Note: the PDK is modified. The flow below ran on IHP SG13G2 with a modified .lib file, in which the cells' delays, pin capacitances and power were randomly rescaled. The results are therefore not those of the original IHP SG13G2. The other PDK files (.lef, .gds, wire RC) are unchanged.

--- src/rtl/lieat_lzc_arb_ctrl.sv ---
// Two-port round-robin front end sharing one 32-bit leading-zero counter.
// Stage A holds the granted operand, stage B holds the finished count/normalised result.
module lieat_lzc #(
    parameter int W  = 32,
    parameter int CW = 6
) (
    input  logic [W-1:0]  data_i,
    output logic [CW-1:0] cnt_o
);
    // Ascending scan: the highest set bit is written last and wins.
    always_comb begin
        cnt_o = CW'(W);
        for (int i = 0; i < W; i++) begin
            if (data_i[i]) cnt_o = CW'(W - 1 - i);
        end
    end
endmodule

module lieat_lzc_arb_ctrl #(
    parameter int XLEN = 32,
    parameter int CNTW = 6
) (
    input  logic            clock,
    input  logic            reset,
    input  logic            flush_i,
    input  logic            req0_valid_i,
    output logic            req0_ready_o,
    input  logic [1:0]      req0_op_i,
    input  logic [XLEN-1:0] req0_data_i,
    input  logic            req1_valid_i,
    output logic            req1_ready_o,
    input  logic [1:0]      req1_op_i,
    input  logic [XLEN-1:0] req1_data_i,
    output logic            resp0_valid_o,
    input  logic            resp0_ready_i,
    output logic            resp1_valid_o,
    input  logic            resp1_ready_i,
    output logic [CNTW-1:0] resp_cnt_o,
    output logic [XLEN-1:0] resp_data_o
);
    localparam logic [1:0] OP_CTZ  = 2'b01;
    localparam logic [1:0] OP_NORM = 2'b10;

    typedef struct packed {
        logic            owner;
        logic [1:0]      op;
        logic [XLEN-1:0] data;
    } a_ent_t;

    typedef struct packed {
        logic            owner;
        logic [CNTW-1:0] cnt;
        logic [XLEN-1:0] data;
    } b_ent_t;

    logic   a_valid_q, a_valid_d;
    a_ent_t a_q, a_d;
    logic   b_valid_q, b_valid_d;
    b_ent_t b_q, b_d;
    logic   last_grant_q, last_grant_d;

    logic v0, v1, gnt0, gnt1;
    logic b_can_load, a_can_load;
    logic acc0, acc1, b_out_fire;

    logic [XLEN-1:0] rev_data, lzc_in;
    logic [CNTW-1:0] lzc_cnt;
    b_ent_t          b_new;

    // Port 0 is masked out of arbitration while flushing so port 1 is not starved that cycle.
    always_comb begin
        v0         = req0_valid_i & ~flush_i;
        v1         = req1_valid_i;
        gnt0       = v0 & (~v1 | last_grant_q);
        gnt1       = v1 & (~v0 | ~last_grant_q);
        b_can_load = ~b_valid_q | (b_q.owner ? resp1_ready_i : resp0_ready_i);
        a_can_load = ~a_valid_q | b_can_load;
        acc0       = req0_valid_i & gnt0 & a_can_load;
        acc1       = req1_valid_i & gnt1 & a_can_load;
        b_out_fire = b_valid_q & (b_q.owner ? resp1_ready_i : resp0_ready_i);
    end

    assign req0_ready_o = gnt0 & a_can_load;
    assign req1_ready_o = gnt1 & a_can_load;

    always_comb begin
        for (int i = 0; i < XLEN; i++) rev_data[i] = a_q.data[XLEN-1-i];
        lzc_in = (a_q.op == OP_CTZ) ? rev_data : a_q.data;
    end

    lieat_lzc #(.W(XLEN), .CW(CNTW)) u_lzc (
        .data_i (lzc_in),
        .cnt_o  (lzc_cnt)
    );

    // A zero operand gives a count of XLEN, which shifts NORM data out to zero.
    always_comb begin
        b_new.owner = a_q.owner;
        b_new.cnt   = lzc_cnt;
        b_new.data  = (a_q.op == OP_NORM) ? (a_q.data << lzc_cnt) : '0;
    end

    always_comb begin
        a_valid_d    = a_valid_q;
        a_d          = a_q;
        b_valid_d    = b_valid_q;
        b_d          = b_q;
        last_grant_d = last_grant_q;

        if (acc0 | acc1) begin
            a_valid_d    = 1'b1;
            a_d.owner    = acc1;
            a_d.op       = acc1 ? req1_op_i : req0_op_i;
            a_d.data     = acc1 ? req1_data_i : req0_data_i;
            last_grant_d = acc1;
        end else if (a_valid_q & b_can_load) begin
            a_valid_d = 1'b0;
        end

        if (a_valid_q & b_can_load) begin
            b_valid_d = 1'b1;
            b_d       = b_new;
        end else if (b_out_fire) begin
            b_valid_d = 1'b0;
        end

        if (flush_i) begin
            if (!a_d.owner) a_valid_d = 1'b0;
            if (!b_d.owner) b_valid_d = 1'b0;
        end
    end

    always_ff @(posedge clock) begin
        if (reset) begin
            a_valid_q    <= 1'b0;
            a_q          <= '0;
            b_valid_q    <= 1'b0;
            b_q          <= '0;
            last_grant_q <= 1'b1;
        end else begin
            a_valid_q    <= a_valid_d;
            a_q          <= a_d;
            b_valid_q    <= b_valid_d;
            b_q          <= b_d;
            last_grant_q <= last_grant_d;
        end
    end

    assign resp0_valid_o = b_valid_q & ~b_q.owner;
    assign resp1_valid_o = b_valid_q &  b_q.owner;
    assign resp_cnt_o    = b_q.cnt;
    assign resp_data_o   = b_q.data;
endmodule

--- config.mk ---
export PLATFORM = ihp-sg13g2
export DESIGN_NAME = lieat_lzc_arb_ctrl
export DESIGN_NICKNAME = d
export VERILOG_FILES = /design/src/rtl/lieat_lzc_arb_ctrl.sv
export SDC_FILE = /design/constraint.sdc
export NUM_CORES = 1
export LEC_CHECK = 0
export BUFFER_PORTS_ARGS = -buffer_cell sg13g2_buf_2
export CORE_ASPECT_RATIO = 1.2
export CORE_MARGIN = 20
export CORE_UTILIZATION = 59
export DETAILED_ROUTE_END_ITERATION = 10
export LIB_FILES = /design/modified/sg13g2_stdcell_typ_1p20V_25C.lib
export PLACE_DENSITY = 0.83
export SLEW_MARGIN = 40
export SYNTH_ARGS = -nofsm -noshare
export SYNTH_HDL_FRONTEND = slang
export SYNTH_SLANG_ARGS = --single-unit
--- constraint.sdc ---
create_clock -name clock -period 1.8 [get_ports clock]
set_input_delay 0.09 -clock clock [delete_from_list [all_inputs] [get_ports clock]]
set_output_delay 0.09 -clock clock [all_outputs]
set_load 0.01 [all_outputs]
--- ihp-sg13g2_excerpts/config.mk ---
# From ihp-sg13g2/config.mk (excerpt)
# A value set with ?= is a default, which the design's own settings replace.
export DONT_USE_CELLS += \
sg13g2_lgcp_1 \
sg13g2_sighold \
sg13g2_slgcp_1 \
sg13g2_dfrbp_2
export IO_PLACER_V ?= Metal2
export IO_PLACER_H ?= Metal3
export CORE_MARGIN ?= 17.5
export PLACE_DENSITY ?= 0.65
export MIN_ROUTING_LAYER    ?= Metal2
export MAX_ROUTING_LAYER    ?= Metal5
--- ihp-sg13g2_excerpts/tech.lef ---
# From ihp-sg13g2/lef/sg13g2_tech.lef (excerpt)
LAYER Metal2
  TYPE ROUTING ;
  DIRECTION VERTICAL ;
  PITCH 0.48 ;
  WIDTH 0.20 ;
END Metal2
LAYER Metal3
  TYPE ROUTING ;
  DIRECTION HORIZONTAL ;
  PITCH 0.42 ;
  WIDTH 0.20 ;
END Metal3
LAYER Metal4
  TYPE ROUTING ;
  DIRECTION VERTICAL ;
  PITCH 0.48 ;
  WIDTH 0.20 ;
END Metal4
LAYER Metal5
  TYPE ROUTING ;
  DIRECTION HORIZONTAL ;
  PITCH 0.42 ;
  WIDTH 0.20 ;
END Metal5
# From ihp-sg13g2/lef/sg13g2_stdcell.lef (excerpt)
SITE CoreSite
  CLASS CORE ;
  SIZE 0.48 BY 3.78 ;
END CoreSite
--- ihp-sg13g2_excerpts/setRC.tcl ---
# From ihp-sg13g2/setRC.tcl (excerpt)
# kohm/um and pF/um, for estimates until the routed wires are extracted.
set_layer_rc -layer Metal2 -resistance 2.53519E-03 -capacitance 1.69121E-04
set_layer_rc -layer Metal3 -resistance 1.54329E-03 -capacitance 1.82832E-04
set_layer_rc -layer Metal4 -resistance 6.31424E-04 -capacitance 1.66454E-04
set_layer_rc -layer Metal5 -resistance 6.84051E-04 -capacitance 8.57431E-05
set_wire_rc -signal -resistance 2.07259E-03 -capacitance 1.73072E-04
set_wire_rc -clock -resistance 2.48603E-03 -capacitance 1.44812E-04
--- ihp-sg13g2_excerpts/modified/cells.lib ---
/* modified .lib: these are not the original PDK's values */
/* Excerpt of the modified library that the flow read. Cells: for some kinds of gate, the type with
   the most total area after synthesis of the first run. Some cells of the worst setup path after
   synthesis of the first run are included. Some of that path's arcs have their delay table, with
   only the index points near the path's slews and loads. Of an arc's conditions, only those that
   set its delay on the path are kept. Further tables are examples, with their first few index
   points only. Everything else is left out. */
/* /design/modified/sg13g2_stdcell_typ_1p20V_25C.lib (modified) */
library (sg13g2_stdcell_typ_1p20V_25C) {
  delay_model : table_lookup;
  capacitive_load_unit (1,pf);
  leakage_power_unit : "1pW";
  time_unit : "1ns";
  voltage_unit : "1V";
  nom_voltage : 1.2;
  power_lut_template (POWER_7x7ds1) {
    variable_1 : input_transition_time;
    variable_2 : total_output_net_capacitance;
  }
  lu_table_template (TIMING_DELAY_7x7ds1) {
    variable_1 : input_net_transition;
    variable_2 : total_output_net_capacitance;
  }
  power_lut_template (passive_POWER_7x1ds1) {
    variable_1 : input_transition_time;
  }
  cell (sg13g2_a221oi_1) {
    area : 14.5152;
    cell_leakage_power : 143.649;
    pin (Y) {
      direction : "output";
      function : "!((A1*A2)+(B1*B2)+C1)";
      max_capacitance : 0.3;
      timing () {
        related_pin : "A1";
        timing_sense : negative_unate;
        timing_type : combinational;
        when : "(A2 * B1 * !B2 * !C1)";
        cell_rise (TIMING_DELAY_7x7ds1) {
          index_1 ("0.0186, 0.0966");
          index_2 ("0.001, 0.0234");
          values ( \
            "0.085432, 0.24588", \
            "0.10811, 0.27024" \
          );
        }
      }
      internal_power () {
        related_pin : "C1";
        rise_power (POWER_7x7ds1) {
          index_1 ("0.0186, 0.0966, 0.174");
          index_2 ("0.001, 0.0234, 0.039");
          values ( \
            "0.0030732, 0.00333087, 0.00333172", \
            "0.00295504, 0.00313379, 0.00316231", \
            "0.00306604, 0.00313788, 0.00311324" \
          );
        }
      }
    }
    pin (A1) {
      direction : "input";
      capacitance : 0.00400484;
    }
    pin (A2) {
      direction : "input";
      capacitance : 0.00405333;
    }
    pin (B1) {
      direction : "input";
      capacitance : 0.00394812;
    }
    pin (B2) {
      direction : "input";
      capacitance : 0.0040778;
    }
    pin (C1) {
      direction : "input";
      capacitance : 0.00385547;
    }
  }
  cell (sg13g2_and2_1) {
    area : 9.072;
    cell_leakage_power : 174.765;
    pin (X) {
      direction : "output";
      function : "(A*B)";
      max_capacitance : 0.3;
      timing () {
        related_pin : "A";
        timing_sense : positive_unate;
        timing_type : combinational;
        cell_rise (TIMING_DELAY_7x7ds1) {
          index_1 ("0.0186, 0.0966");
          index_2 ("0.001, 0.0234, 0.039");
          values ( \
            "0.0510491, 0.104013, 0.137664", \
            "0.0758351, 0.129549, 0.163141" \
          );
        }
      }
    }
    pin (A) {
      direction : "input";
      capacitance : 0.00287309;
    }
    pin (B) {
      direction : "input";
      capacitance : 0.00286582;
    }
  }
  cell (sg13g2_buf_1) {
    area : 7.2576;
    cell_leakage_power : 132.38;
    pin (X) {
      direction : "output";
      function : "A";
      max_capacitance : 0.3;
    }
    pin (A) {
      direction : "input";
      capacitance : 0.00262553;
    }
  }
  cell (sg13g2_buf_2) {
    area : 9.072;
    pin (X) {
      direction : "output";
      function : "A";
      max_capacitance : 0.6;
      timing () {
        related_pin : "A";
        timing_sense : positive_unate;
        timing_type : combinational;
        cell_rise (TIMING_DELAY_7x7ds1) {
          index_1 ("0.0186, 0.0966, 0.174");
          index_2 ("0.001, 0.0468, 0.078, 0.1296");
          values ( \
            "0.0358837, 0.0807693, 0.108779, 0.154828", \
            "0.0598454, 0.105423, 0.133402, 0.179418", \
            "0.0753491, 0.121875, 0.149896, 0.19597" \
          );
        }
      }
    }
    pin (A) {
      direction : "input";
      capacitance : 0.00303834;
    }
  }
  cell (sg13g2_dfrbpq_1) {
    area : 48.9888;
    cell_leakage_power : 622.83;
    pin (Q) {
      direction : "output";
      function : "IQ";
      max_capacitance : 0.3;
      timing () {
        related_pin : "CLK";
        timing_sense : non_unate;
        timing_type : rising_edge;
        cell_rise (TIMING_DELAY_7x7ds1) {
          index_1 ("0.0186, 0.0966, 0.174");
          index_2 ("0.001, 0.0234, 0.039");
          values ( \
            "0.114108, 0.161736, 0.193357", \
            "0.141535, 0.189582, 0.221288", \
            "0.160273, 0.208232, 0.23993" \
          );
        }
      }
    }
    pin (CLK) {
      direction : "input";
      capacitance : 0.0034621;
      internal_power () {
        rise_power (passive_POWER_7x1ds1) {
          index_1 ("0.0186, 0.0966");
          values ( \
            "0.0086165, 0.00831519" \
          );
        }
      }
    }
    pin (D) {
      direction : "input";
      capacitance : 0.00177452;
    }
    pin (RESET_B) {
      direction : "input";
      capacitance : 0.00635832;
    }
    ff (IQ,IQN) {
      clear : "RESET_B'";
      clocked_on : "CLK";
      next_state : "D";
    }
  }
  cell (sg13g2_inv_1) {
    area : 5.4432;
    cell_leakage_power : 49.7725;
    pin (Y) {
      direction : "output";
      function : "!(A)";
      max_capacitance : 0.3;
      timing () {
        related_pin : "A";
        timing_sense : negative_unate;
        timing_type : combinational;
        cell_rise (TIMING_DELAY_7x7ds1) {
          index_1 ("0.0186, 0.0966, 0.174");
          index_2 ("0.001, 0.0234, 0.039");
          values ( \
            "0.0185082, 0.0764072, 0.115323", \
            "0.0358501, 0.114641, 0.155108", \
            "0.0445134, 0.144927, 0.190113" \
          );
        }
      }
    }
    pin (A) {
      direction : "input";
      capacitance : 0.00398576;
    }
  }
  cell (sg13g2_mux4_1) {
    area : 38.1024;
    cell_leakage_power : 381.279;
    pin (X) {
      direction : "output";
      function : "(A0*(!S0*!S1))+(A1*(S0*!S1))+(A2*(!S0*S1))+(A3*(S0*S1))";
      max_capacitance : 0.3;
      timing () {
        related_pin : "S1";
        timing_sense : negative_unate;
        timing_type : combinational;
        when : "(A0 * !A2 * !S0)";
        cell_fall (TIMING_DELAY_7x7ds1) {
          index_1 ("0.0186, 0.0966, 0.174");
          index_2 ("0.001, 0.0234, 0.039");
          values ( \
            "0.0709962, 0.123899, 0.149922", \
            "0.0935616, 0.145634, 0.171744", \
            "0.107893, 0.159658, 0.185519" \
          );
        }
      }
      internal_power () {
        related_pin : "S1";
        rise_power (POWER_7x7ds1) {
          index_1 ("0.0186, 0.0966, 0.174");
          index_2 ("0.001, 0.0234, 0.039");
          values ( \
            "0.00669282, 0.0069621, 0.00700323", \
            "0.00695688, 0.00728304, 0.00730446", \
            "0.00720164, 0.00744833, 0.00751313" \
          );
        }
      }
    }
    pin (A0) {
      direction : "input";
      capacitance : 0.00311629;
    }
    pin (A1) {
      direction : "input";
      capacitance : 0.00309091;
    }
    pin (A2) {
      direction : "input";
      capacitance : 0.00311478;
    }
    pin (A3) {
      direction : "input";
      capacitance : 0.00318395;
    }
    pin (S0) {
      direction : "input";
      capacitance : 0.00923863;
    }
    pin (S1) {
      direction : "input";
      capacitance : 0.00562022;
    }
  }
  cell (sg13g2_nand2_1) {
    area : 7.2576;
    cell_leakage_power : 73.9335;
    pin (Y) {
      direction : "output";
      function : "!(A*B)";
      max_capacitance : 0.3;
    }
    pin (A) {
      direction : "input";
      capacitance : 0.00412688;
    }
    pin (B) {
      direction : "input";
      capacitance : 0.00425871;
    }
  }
  cell (sg13g2_nand2b_2) {
    area : 14.5152;
    pin (Y) {
      direction : "output";
      function : "!(!A_N*B)";
      max_capacitance : 0.6;
      timing () {
        related_pin : "A_N";
        timing_sense : positive_unate;
        timing_type : combinational;
        cell_rise (TIMING_DELAY_7x7ds1) {
          index_1 ("0.0186, 0.0966");
          index_2 ("0.001, 0.0468");
          values ( \
            "0.0420982, 0.0844626", \
            "0.0665347, 0.109289" \
          );
        }
      }
    }
    pin (A_N) {
      direction : "input";
      capacitance : 0.00314554;
    }
    pin (B) {
      direction : "input";
      capacitance : 0.00803039;
    }
  }
  cell (sg13g2_nor2_1) {
    area : 7.2576;
    cell_leakage_power : 85.4112;
    pin (Y) {
      direction : "output";
      function : "!(A+B)";
      max_capacitance : 0.3;
      timing () {
        related_pin : "A";
        timing_sense : negative_unate;
        timing_type : combinational;
        cell_rise (TIMING_DELAY_7x7ds1) {
          index_1 ("0.0186, 0.0966, 0.174");
          index_2 ("0.001, 0.0234, 0.039");
          values ( \
            "0.0302025, 0.1245, 0.189141", \
            "0.0472396, 0.146909, 0.211767", \
            "0.056497, 0.166461, 0.232147" \
          );
        }
      }
    }
    pin (A) {
      direction : "input";
      capacitance : 0.00352719;
    }
    pin (B) {
      direction : "input";
      capacitance : 0.00338611;
    }
  }
  cell (sg13g2_o21ai_1) {
    area : 9.072;
    cell_leakage_power : 189.96;
    pin (Y) {
      direction : "output";
      function : "!((A1+A2)*B1)";
      max_capacitance : 0.3;
      timing () {
        related_pin : "B1";
        timing_sense : negative_unate;
        timing_type : combinational;
        when : "(!A1 * A2)";
        cell_fall (TIMING_DELAY_7x7ds1) {
          index_1 ("0.0186, 0.0966, 0.174");
          index_2 ("0.001, 0.0234");
          values ( \
            "0.025342, 0.104099", \
            "0.0425945, 0.136871", \
            "0.0517559, 0.164886" \
          );
        }
      }
    }
    pin (A1) {
      direction : "input";
      capacitance : 0.00374242;
    }
    pin (A2) {
      direction : "input";
      capacitance : 0.00370807;
    }
    pin (B1) {
      direction : "input";
      capacitance : 0.00356269;
    }
  }
  cell (sg13g2_or2_1) {
    area : 9.072;
    cell_leakage_power : 135.576;
    pin (X) {
      direction : "output";
      function : "(A+B)";
      max_capacitance : 0.3;
      timing () {
        related_pin : "A";
        timing_sense : positive_unate;
        timing_type : combinational;
        cell_rise (TIMING_DELAY_7x7ds1) {
          index_1 ("0.0186, 0.0966, 0.174");
          index_2 ("0.001, 0.0234, 0.039");
          values ( \
            "0.0377657, 0.0819685, 0.111069", \
            "0.0626654, 0.107219, 0.136354", \
            "0.078723, 0.123859, 0.152967" \
          );
        }
      }
    }
    pin (A) {
      direction : "input";
      capacitance : 0.00357969;
    }
    pin (B) {
      direction : "input";
      capacitance : 0.00333082;
    }
  }
  cell (sg13g2_tiehi) {
    area : 7.2576;
    cell_leakage_power : 81.2925;
    pin (L_HI) {
      direction : "output";
      function : "1";
    }
  }
}
# results with the modified .lib
# The excerpt's cells in the synthesized netlist of the first run
[synth_cell_usage]
columns = ["cell", "n", "area_um2"]
rows = [
  ["dfrbpq_1", 77, 3772.1],
  ["mux4_1", 37, 1409.8],
  ["a221oi_1", 52, 754.8],
  ["buf_1", 94, 682.2],
  ["nor2_1", 84, 609.6],
  ["and2_1", 62, 562.5],
  ["nand2_1", 53, 384.7],
  ["o21ai_1", 41, 372.0],
  ["buf_2", 16, 145.2],
  ["inv_1", 25, 136.1],
  ["or2_1", 14, 127.0],
  ["nand2b_2", 1, 14.5],
  ["tiehi", 1, 7.3],
  ["types not in the excerpt (24)", 270, 3435.5],
  ["all cells", 827, 12413.1],
]

# Worst setup path after synthesis of the first run, arc by arc
# OpenSTA, ideal clock, no wires.
[synth_path_start]
kind = "register -> register"
launch_clock_arrival_ns = 0.0000
[synth_path_arcs]
columns = ["cell", "pins", "edges", "in_slew_ns", "load_pF", "arc_delay_ns", "out_arrival_ns"]
rows = [
  ["dfrbpq_1", "CLK -> Q", "rise -> rise", 0.0000, 0.0173, 0.1422, 0.1422],
  ["nand2b_2", "A_N -> Y", "rise -> rise", 0.0583, 0.0194, 0.0716, 0.2138],
  ["buf_4", "A -> X", "rise -> rise", 0.0357, 0.0460, 0.0748, 0.2886],
  ["buf_4", "A -> X", "rise -> rise", 0.0398, 0.0525, 0.0796, 0.3682],
  ["mux2_1", "S -> X", "rise -> fall", 0.0438, 0.0075, 0.1113, 0.4795],
  ["a221oi_1", "C1 -> Y", "fall -> rise", 0.0316, 0.0038, 0.0695, 0.5490],
  ["o21ai_1", "A1 -> Y", "rise -> fall", 0.0942, 0.0042, 0.0724, 0.6214],
  ["a22oi_1", "A1 -> Y", "fall -> rise", 0.0432, 0.0031, 0.0603, 0.6816],
  ["buf_2", "A -> X", "rise -> rise", 0.0551, 0.0331, 0.0788, 0.7604],
  ["buf_2", "A -> X", "rise -> rise", 0.0499, 0.0530, 0.0963, 0.8566],
  ["buf_4", "A -> X", "rise -> rise", 0.0748, 0.0512, 0.0911, 0.9478],
  ["mux4_1", "S1 -> X", "rise -> fall", 0.0436, 0.0121, 0.1043, 1.0520],
  ["a221oi_1", "A1 -> Y", "fall -> rise", 0.0438, 0.0037, 0.1119, 1.1639],
  ["o21ai_1", "B1 -> Y", "rise -> fall", 0.0925, 0.0035, 0.0520, 1.2159],
  ["a21o_1", "B1 -> X", "fall -> fall", 0.0383, 0.0018, 0.0805, 1.2964],
]
[synth_capture]
t_arrival_ns = 1.2964
t_required_ns = 1.7142
slack_ns = 0.4178

# results with the modified .lib
==> metrics, run 1 <==
status finished, violations left; # IOs 117; part of the power in registers 34.0%; Synth top area share 30.4%; GR Overflow Total 0; Crit. End Element flop; Pleak 573 nW; fin. max-slew vios 0; post-synthesis sequential area ratio 30.4%; Yosys top cell by area dfrbpq_1; CP Max Fanout 8; share of cells above drive strength 1 15.9%; Hold/Removal Path Class input port to flop; Setup TNS 0 ns; synth unique cells 37; Logic pwr share 38.8%; CTS tree built; clock power share 27.2%; setup violators final 0; Clock Path Buffers 2; largest net degree at the start of global routing 17; Vias per Instance 6.62; Port-buffer cells 116; Chip Width 172 um; Site Rows 41; GR Layer Usage Metal3 16.4%; DRT Wirelength 30200 um; drt pass-1 iters 5; grt Metal2 use 30.6%; Core ar. 0.0205 sq mm; H-tree depth 4; Reg2Reg Depth 13; Final period util 93.2%; tap cells 0; pre-CTS setup slack 0.0890 ns; Post-DP HPWL 24500 um; FMAX 596 MHz; starting density of the core 60.7%; post-route ant nets 0; Nets 1107; RSZ-0062 raised after global routing no; die height 199 um; WL Metal4 4000 um; WL Metal3 11600 um; Peak VDD IR 6340 uV; Max-slew headroom 89.3%; GRT Metal4 Usage 2.95%; Layout area overhead 17.3%; Worst EP arrival 1.78 ns; Slew @ Worst Pin 0.267 ns; Die ar. 0.0343 sq mm; Int Power 3.94 mW; top_reg_cell synth dfrbpq_1; synth warn 1; synthesized area per cell 15.0 sq um; max_cap viols 0; WS Path Type flop to flop; pwr/cell area 406 mW/mm^2; Clock Sinks 77; critical path data required time 1.90 ns; total track usage 12.0%; CTS Root Cell buf_8; worst hold path depth 2; final estimated routing congestion in global placement 0.638; Worst-Skew Late Latency 0.20 ns; DR vias 6838; min cycle time layout 1.68 ns; DRC marker count from the first detailed-route iteration 536; initial antenna violation count 0; clk slew on worst S/H paths 0.02 ns; DRC 0; vias in the first global route 6714; failing checks max-fanout violations; Antenna Cells 0; WL/cell 29.2 um; busiest grt layer Metal2; top post-synthesis cells by area dfrbpq_1 30%, mux4_1 11%, mux2_1 9.1%; wl on Metal2 14500 um; max-fanout violation count 1; Switching Share 33.2%; first-pass GRT wire length 46600 um; final hold violations 0; CTS buffer count 17; Fin Clk Skew 0.00524 ns; final setup margin 0.123 ns; post-synthesis register bit count 77; synthesized area 0.0124 sq mm; startpoint types flop; Post-Syn Instances 827; Net Switching 1.96 mW
-- critical path, cell delays in order (launching register included) --
cell      delay, ns
dfrbpq_1       0.17
nor2b_2        0.18
buf_2          0.09
buf_8          0.06
mux2_1         0.10
nand4_1        0.16
o21ai_1        0.16
buf_1          0.13
buf_1          0.14
nand2_1        0.07
nor2b_1        0.10
buf_1          0.11
a22oi_1        0.07
nor2_1         0.06
-- registers in the layout, indices dropped and copies added, names as in the netlist --
register	flops
a_q	35
resp_data_o	32
resp_cnt_o	6
a_valid_q	1
b_q	1
b_valid_q	1
last_grant_q	1
-- area by class of cell --
cell class	instances	area, sq um
clock buffer	17	749
clock inverter	3	16.3
fill	1021	5900
inverter	27	154
multi-input combinational	591	7250
sequential	77	3770
tie	77	559
timing repair buffer	241	2050
-- synthesized netlist by cell type, types with 4 or more instances --
library cell / number
nor2_1: 84
buf_1: 94
and2_1: 62
buf_4: 15
a22oi_1: 27
and4_1: 6
dfrbpq_1: 77
nand3_1: 13
inv_1: 25
nor3_1: 46
buf_2: 16
nand2_1: 53
or2_1: 14
a21oi_1: 29
a21o_1: 13
nor4_1: 6
nand4_1: 4
nand2b_1: 10
o21ai_1: 41
buf_8: 4
and3_1: 4
nor2b_1: 18
mux4_1: 37
mux2_1: 62
a221oi_1: 52
-- kinds of logic (layout without fill, tap and decap cells) --
logic type | count (synthesis) | in the layout | share of synthesized area (%)
AO/OA/AOI/OAI | 163 | 163 | 15.0
buffers and inverters | 158 | 288 | 11.2
flip-flops | 77 | 77 | 30.4
multiplexers | 100 | 100 | 20.6
other | 1 | 77 | 0.0585
AND/OR/NAND/NOR | 328 | 328 | 22.8
-- power by group through the flow --
stage	Sequential [mW]	Clock, mW	Combinational [mW]
global route	2.02	1.70	2.42
finish	2.01	1.61	2.29
CTS	2.01	1.63	2.25
global placement	2.01	0	2.20
floorplan	1.96	0	1.84
detailed placement	2.02	0	2.24
-- layout by cell type (no fill, tap or decap), types with 2 or more instances in the layout --
cell,instances
nand3_1,13
inv_1,28
tiehi,77
nor2b_1,17
buf_1,103
nor3_1,46
and4_1,6
buf_4,3
buf_16,16
or3_1,2
a21o_1,13
dfrbpq_1,77
nor2_2,2
nor2_1,84
nand2_1,53
a22oi_1,27
a221oi_1,52
mux4_1,37
o21ai_1,41
nand2b_1,10
mux2_1,62
and2_1,62
and3_1,4
buf_8,3
nor4_1,6
buf_2,132
or2_1,14
a21oi_1,29
nand4_1,4
-- worst paths after layout --
check / startpoint / to / slack (ns)
worst max-delay path: a_q[32] / resp_data_o[7] / 0.12
worst min-delay path: reset / resp_data_o[0] / 0.03
worst max register to register: a_q[32] / resp_data_o[7] / 0.12
worst min register to register: resp_data_o[15] / resp_data_o[15] / 0.20
-- layer usage --
| metal | up-vias | share of wire, % |
|---|---|---|
| Metal2 | 3005 | 48 |
| Metal3 | 459 | 38 |
| Metal1 | 3358 | - |
| Metal4 | 16 | 13 |
| Metal5 | - | 0.38 |
-- what timing repair did --
action                     CTS  global route
hold buffers                 0             1
setup buffers                0             0
hold endpoints to repair     0             1
setup endpoints to repair    0             9
gates resized for setup      0             1
-- stage by stage --
stage | instance area [sq um] | hold WS (ns) | power (mW) | utilization [%] | std cells
3_3_place_gp | 13800 | 0.198 | 4.22 | 67.3 | 1012
5_1_grt | 14600 | 0.0125 | 6.14 | 71.2 | 1033
3_5_place_dp | 13800 | 0.199 | 4.25 | 67.3 | 1012
4_1_cts | 14500 | 0.00160 | 5.89 | 71.1 | 1032
6_report | 14600 | 0.0289 | 5.91 | 71.2 | 1033
2_1_floorplan | 13000 | 0.145 | 3.80 | - | 903
(Power assumes the default switching activity.)
==> inputs of run 2 (changes only) <==
Settings changed: ABC_AREA set to 1, PLACE_DENSITY 0.83 to 0.84.
# results with the modified .lib
==> metrics, run 2 <==
status finished, violations left; failing checks max-fanout violations, negative setup slack; DR vias 7286; largest family of logic cells by synthesized area simple AND/OR/NAND/NOR gates; Worst-Skew Late Latency 0.19 ns; Largest register FFs 35; final estimated routing congestion in global placement 0.593; Core ar. 0.0185 sq mm; GR Overflow Total 0; final setup margin -0.0884 ns; setup violators final 28; Net Switching 2.14 mW; post-synthesis register bit count 77; Port-buffer cells 116; Clock Sinks 77; clock power share 28.5%; Nets 1289; complex-gate fraction of the synthesized area 15.8%; final hold violations 0; max-fanout violation count 1; fin. max-slew vios 0; Logic pwr share 36.0%; total track usage 11.4%; pwr/cell area 395 mW/mm^2; CTS tree built; Int Power 3.54 mW; critical path data required time 1.91 ns; synthesized area 0.0112 sq mm; CTS Root Cell buf_8; max_cap viols 0; leading cell types by count after synthesis 218 x nand3_1, 121 x nand2_1, 114 x o21ai_1; Synth top area share 33.7%; largest net degree at the start of global routing 17; Post-DP HPWL 21400 um; Worst EP arrival 2.00 ns; min cycle time layout 1.89 ns; post-route ant nets 0; Site Rows 39; Antenna Cells 0; Fin Clk Skew 0.00553 ns; die height 191 um; Max-slew headroom 87.6%; DRT Wirelength 27800 um; DRC 0; Pleak 439 nW; Hold/Removal Path Class input port to flop; drt pass-1 iters 5; Final period util 105%; CP Max Fanout 7; part of the power in registers 35.4%; top post-synthesis cells by area dfrbpq_1 34%, nand3_1 18%, o21ai_1 9.2%; vias in the first global route 6595; Crit. End Element flop; Filler Cells Inserted 856; Slowest cell on crit path dfrbpq_2; CP dominant cell by count nand2_2; WL Metal4 2600 um; # IOs 117; Slew @ Worst Pin 0.310 ns; Chip Width 166 um; most frequent cell after synthesis nand3_1; tap cells 0; Simple-Gate Fraction of Synth Area 39.6%; Yosys top cell by area dfrbpq_1; WL Metal3 11000 um; synth warn 1; Vias per Instance 6.00; DRC marker count from the first detailed-route iteration 603; top_reg_cell synth dfrbpq_1; WS Path Type flop to flop; slowest stage delay, CP 0.13 ns; most frequent cells in the layout 218 x nand3_1, 143 x buf_2, 121 x buf_1, 114 x o21ai_1, 96 x nand2_1; Switching Share 37.7%; first-pass GRT wire length 42000 um; Peak VDD IR 15100 uV; clk slew on worst S/H paths 0.02 ns; RSZ-0062 raised after global routing yes; Clock Path Buffers 2; synth unique cells 27; Hold WS 0.0319 ns; H-tree depth 4; Die ar. 0.0317 sq mm; WL/cell 22.9 um; Top reg by flops a_q; Placed Area 0.0131 sq mm; wl on Metal2 14100 um; Post-Syn Instances 940; initial antenna violation count 0; most common cell after layout, fill and taps aside nand3_1; startpoint types flop; Layout area overhead 28.2%; post-synthesis mux area share 0%; CTS buffer count 17; starting density of the core 60.6%; share of cells above drive strength 1 22.0%; FMAX 530 MHz; Final Instance Area 0.0144 sq mm; XOR/XNOR Fraction of Synth Area 0%; post-synthesis sequential area ratio 33.7%; synthesized area per cell 11.9 sq um
-- run 2: cell types whose count changed in the layout (fill, tap and decap cells not counted), sizes merged, moves of 36 or more --
cell,before,now
nand2,53,163
nor2,86,50
nand3,13,218
mux2,63,0
a21oi,30,68
nand2b,11,48
buf,257,299
and2,62,6
a221oi,52,1
o21ai,41,114
mux4,37,0
nor3,47,2
-- run 2: layer usage --
metal | global-route usage (%) | part of all wire, %
Metal4 | 0.981 | 9.3
Metal5 | 0 | 0.40
Metal2 | 30.8 | 51
Metal3 | 16.0 | 39
-- run 2: worst paths after layout --
check	startpoint	to	slack, ns	cells past startpoint
hold reg to reg	resp_data_o[7]	resp_data_o[7]	0.22	2
hold / removal	reset	resp_data_o[7]	0.03	2
setup reg to reg	a_q[33]	resp_data_o[9]	-0.09	42
setup / recovery	a_q[33]	resp_data_o[9]	-0.09	42
-- run 2: kinds of logic (layout without fill, tap and decap cells) --
group,Yosys count,in the layout
AO/OA/AOI/OAI,192,192
buffers and inverters,158,357
other,1,77
flip-flops,77,77
AND/OR/NAND/NOR,512,512
-- run 2: cell type report --
class                      count  area (sq um)  area share [%]
timing repair buffer         283          2600            18.1
clock inverter                 3          16.3           0.114
clock buffer                  17           749            5.22
inverter                      54           305            2.12
sequential                    77          3770            26.3
tie                           77           559            3.89
multi-input combinational    704          6360            44.3
-- run 2: power by group through the flow --
stage               Combinational [mW]  Sequential [mW]  Clock [mW]
finish                            2.05             2.01        1.62
detailed placement                1.80             2.02           0
global placement                  1.78             2.01           0
floorplan                         1.33             2.00           0
global route                      2.23             2.02        1.70
CTS                               1.84             2.01        1.64
-- run 2: critical path, delay by kind of cell (launching register included) --
kind                   cells  cell delay [ns]
AOI/OAI and AO/OA          1             0.13
buffers and inverters      5             0.25
DFF                        1             0.13
and+or+nand+nor           36             1.25
-- run 2: metrics by stage --
| stage | std cells | setup slack [ns] | setup TNS [ns] | utilization, % | total power, mW |
|---|---|---|---|---|---|
| 2_1_floorplan | 1016 | 0.176 | 0 | - | 3.33 |
| 3_3_place_gp | 1173 | 0.0232 | 0 | 70.9 | 3.79 |
| 3_5_place_dp | 1173 | -0.00396 | -0.00399 | 70.9 | 3.82 |
| 4_1_cts | 1197 | -0.00411 | -0.00559 | 75.4 | 5.49 |
| 5_1_grt | 1215 | -0.223 | -5.55 | 77.8 | 5.95 |
| 6_report | 1215 | -0.0884 | -1.44 | 77.8 | 5.68 |
-- run 2: what timing repair did --
action,CTS,global route
setup endpoints to repair,22,32
setup buffers,3,19
hold buffers,1,0
resized for setup,10,54
pin swaps,8,57
hold endpoints to repair,1,0
==> inputs of run 3 (changes only) <==
Settings changed: REMOVE_ABC_BUFFERS set to 1, TNS_END_PERCENT set to 100.
# results with the modified .lib
==> metrics, run 3 (synthesized netlist as in run 2, its figures left out) <==
status finished, violations left; failing checks max-fanout violations, negative setup slack; first-pass GRT wire length 42400 um; post-route ant nets 0; Layout Utilization 80.3%; GR Overflow Total 0; Clock Path Buffers 2; pwr/cell area 398 mW/mm^2; most frequent cells in the layout 218 x nand3_1, 132 x buf_2, 120 x buf_1, 114 x o21ai_1, 97 x nand2_1; DRT Wirelength 29900 um; CP dominant cell by count nand2_2; max_cap viols 0; final estimated routing congestion in global placement 0.546; Peak VDD IR 7950 uV; Post-DP HPWL 20900 um; WS Path Type flop to flop; Switching Share 38.2%; Crit. End Element flop; Die ar. 0.0317 sq mm; drt pass-1 iters 5; Logic pwr share 38.0%; Slowest cell on crit path dfrbpq_2; clock power share 27.7%; CTS tree built; # IOs 117; max-fanout violation count 1; DRC 0; Buf/Inv on CP 7; Largest register FFs 35; pre-CTS setup slack -0.0327 ns; r2r setup slk -0.14 ns; Vias per Instance 6.18; Final Instance Area 0.0148 sq mm; Worst-Skew Late Latency 0.19 ns; Hold/Removal Path Class input port to flop; Core ar. 0.0185 sq mm; CTS buffer count 17; Int Power 3.64 mW; Port-buffer cells 116; DR vias 7543; part of the power in registers 34.3%; Top reg by flops a_q; final setup margin -0.143 ns; RSZ-0062 raised after global routing yes; setup violators final 31; vias in the first global route 6669; Worst EP arrival 2.05 ns; Chip Width 166 um; Pleak 423 nW; initial antenna violation count 0; Clock Sinks 77; most common cell after layout, fill and taps aside nand3_1; CP Max Fanout 8; Fin Clk Skew 0.00331 ns; largest net degree at the start of global routing 17; Max-slew headroom 86.0%; Antenna Cells 0; FMAX 515 MHz; Layout area overhead 32.4%; Net Switching 2.26 mW; min cycle time layout 1.94 ns; share of cells above drive strength 1 24.0%; Nets 1294; fin. max-slew vios 0; starting density of the core 60.6%; Placed Area 0.0132 sq mm; die height 191 um; total track usage 11.5%; Slew @ Worst Pin 0.352 ns; tap cells 0; Site Rows 39; DRC marker count from the first detailed-route iteration 680; Final period util 108%; critical path data required time 1.91 ns; WL/cell 24.5 um; clk slew on worst S/H paths 0.02 ns; final hold violations 0; CTS Root Cell buf_8; startpoint types flop; cell family with the largest share of critical-path delay simple AND/OR/NAND/NOR gates; slowest stage delay, CP 0.13 ns; H-tree depth 4
-- run 3: cell types whose count changed in the layout (fill, tap and decap cells not counted), moves of 2 or more --
| cell | change |
|---|---|
| a21oi_2 | +8 |
| buf_2 | -11 |
| a21oi_1 | -8 |
| inv_1 | -2 |
| nor2_1 | -12 |
| buf_4 | +2 |
| nor2_2 | +12 |
| buf_16 | +5 |
| buf_8 | +9 |
-- run 3: worst register-to-register path: cells and delay by family, from the launching register on --
family / cells / stage delay, ns
AND/OR/NAND/NOR: 35 / 1.18
buffers and inverters: 7 / 0.38
flip-flops: 1 / 0.13
AO/OA/AOI/OAI: 1 / 0.12
-- run 3: final cells by class --
type | count | area (sq um)
clock inverters | 3 | 16.3
repair buffers | 288 | 2980
clock buffers | 17 | 749
multi-input cells | 704 | 6440
fillers | 786 | 3640
tie cells | 77 | 559
flip-flops and latches | 77 | 3780
inverters | 54 | 312
-- run 3: final timing paths --
kind                                 startpoint             end  cells after the start
worst min register to register   resp_data_o[7]  resp_data_o[7]                      2
worst max-delay path                    a_q[33]  resp_data_o[9]                     43
worst max register to register          a_q[33]  resp_data_o[9]                     43
worst min-delay path            req0_data_i[10]         a_q[10]                      3
-- run 3: what timing repair did --
| action | 4_1_cts | 5_1_grt |
|---|---|---|
| hold buffers | 2 | 0 |
| setup endpoints to repair | 29 | 32 |
| pin swaps | 22 | 73 |
| endpoints found under the hold margin | 5 | 0 |
| resized for setup | 40 | 53 |
| setup buffers | 18 | 22 |
-- run 3: power by group through the flow --
stage               clock network (mW)  registers, mW  logic, mW
floorplan                            0           2.01       1.21
finish                            1.63           2.02       2.24
global placement                     0           2.02       1.80
global route                      1.71           2.03       2.42
CTS                               1.65           2.01       1.98
detailed placement                   0           2.02       1.84
-- run 3: per-stage QoR --
stage,hold WS (ns),total power [mW],setup TNS (ns),std cells
final,0.0746,5.90,-2.78,1220
after CTS,0.0532,5.64,-0.134,1201
after floorplan,0.130,3.22,-50.26,912
after global placement,0.200,3.82,0,1161
after global routing,0.0656,6.16,-7.14,1220
after detailed placement,0.203,3.86,-0.132,1161
-- run 3: metal layers --
layer | wire [um] | vias to the layer above | GRT usage (%)
Metal1 | - | 3672 | -
Metal2 | 15500 | 3351 | 32.1
Metal3 | 11200 | 510 | 15.8
Metal4 | 3110 | 10 | 0.332
Metal5 | 58 | - | 0
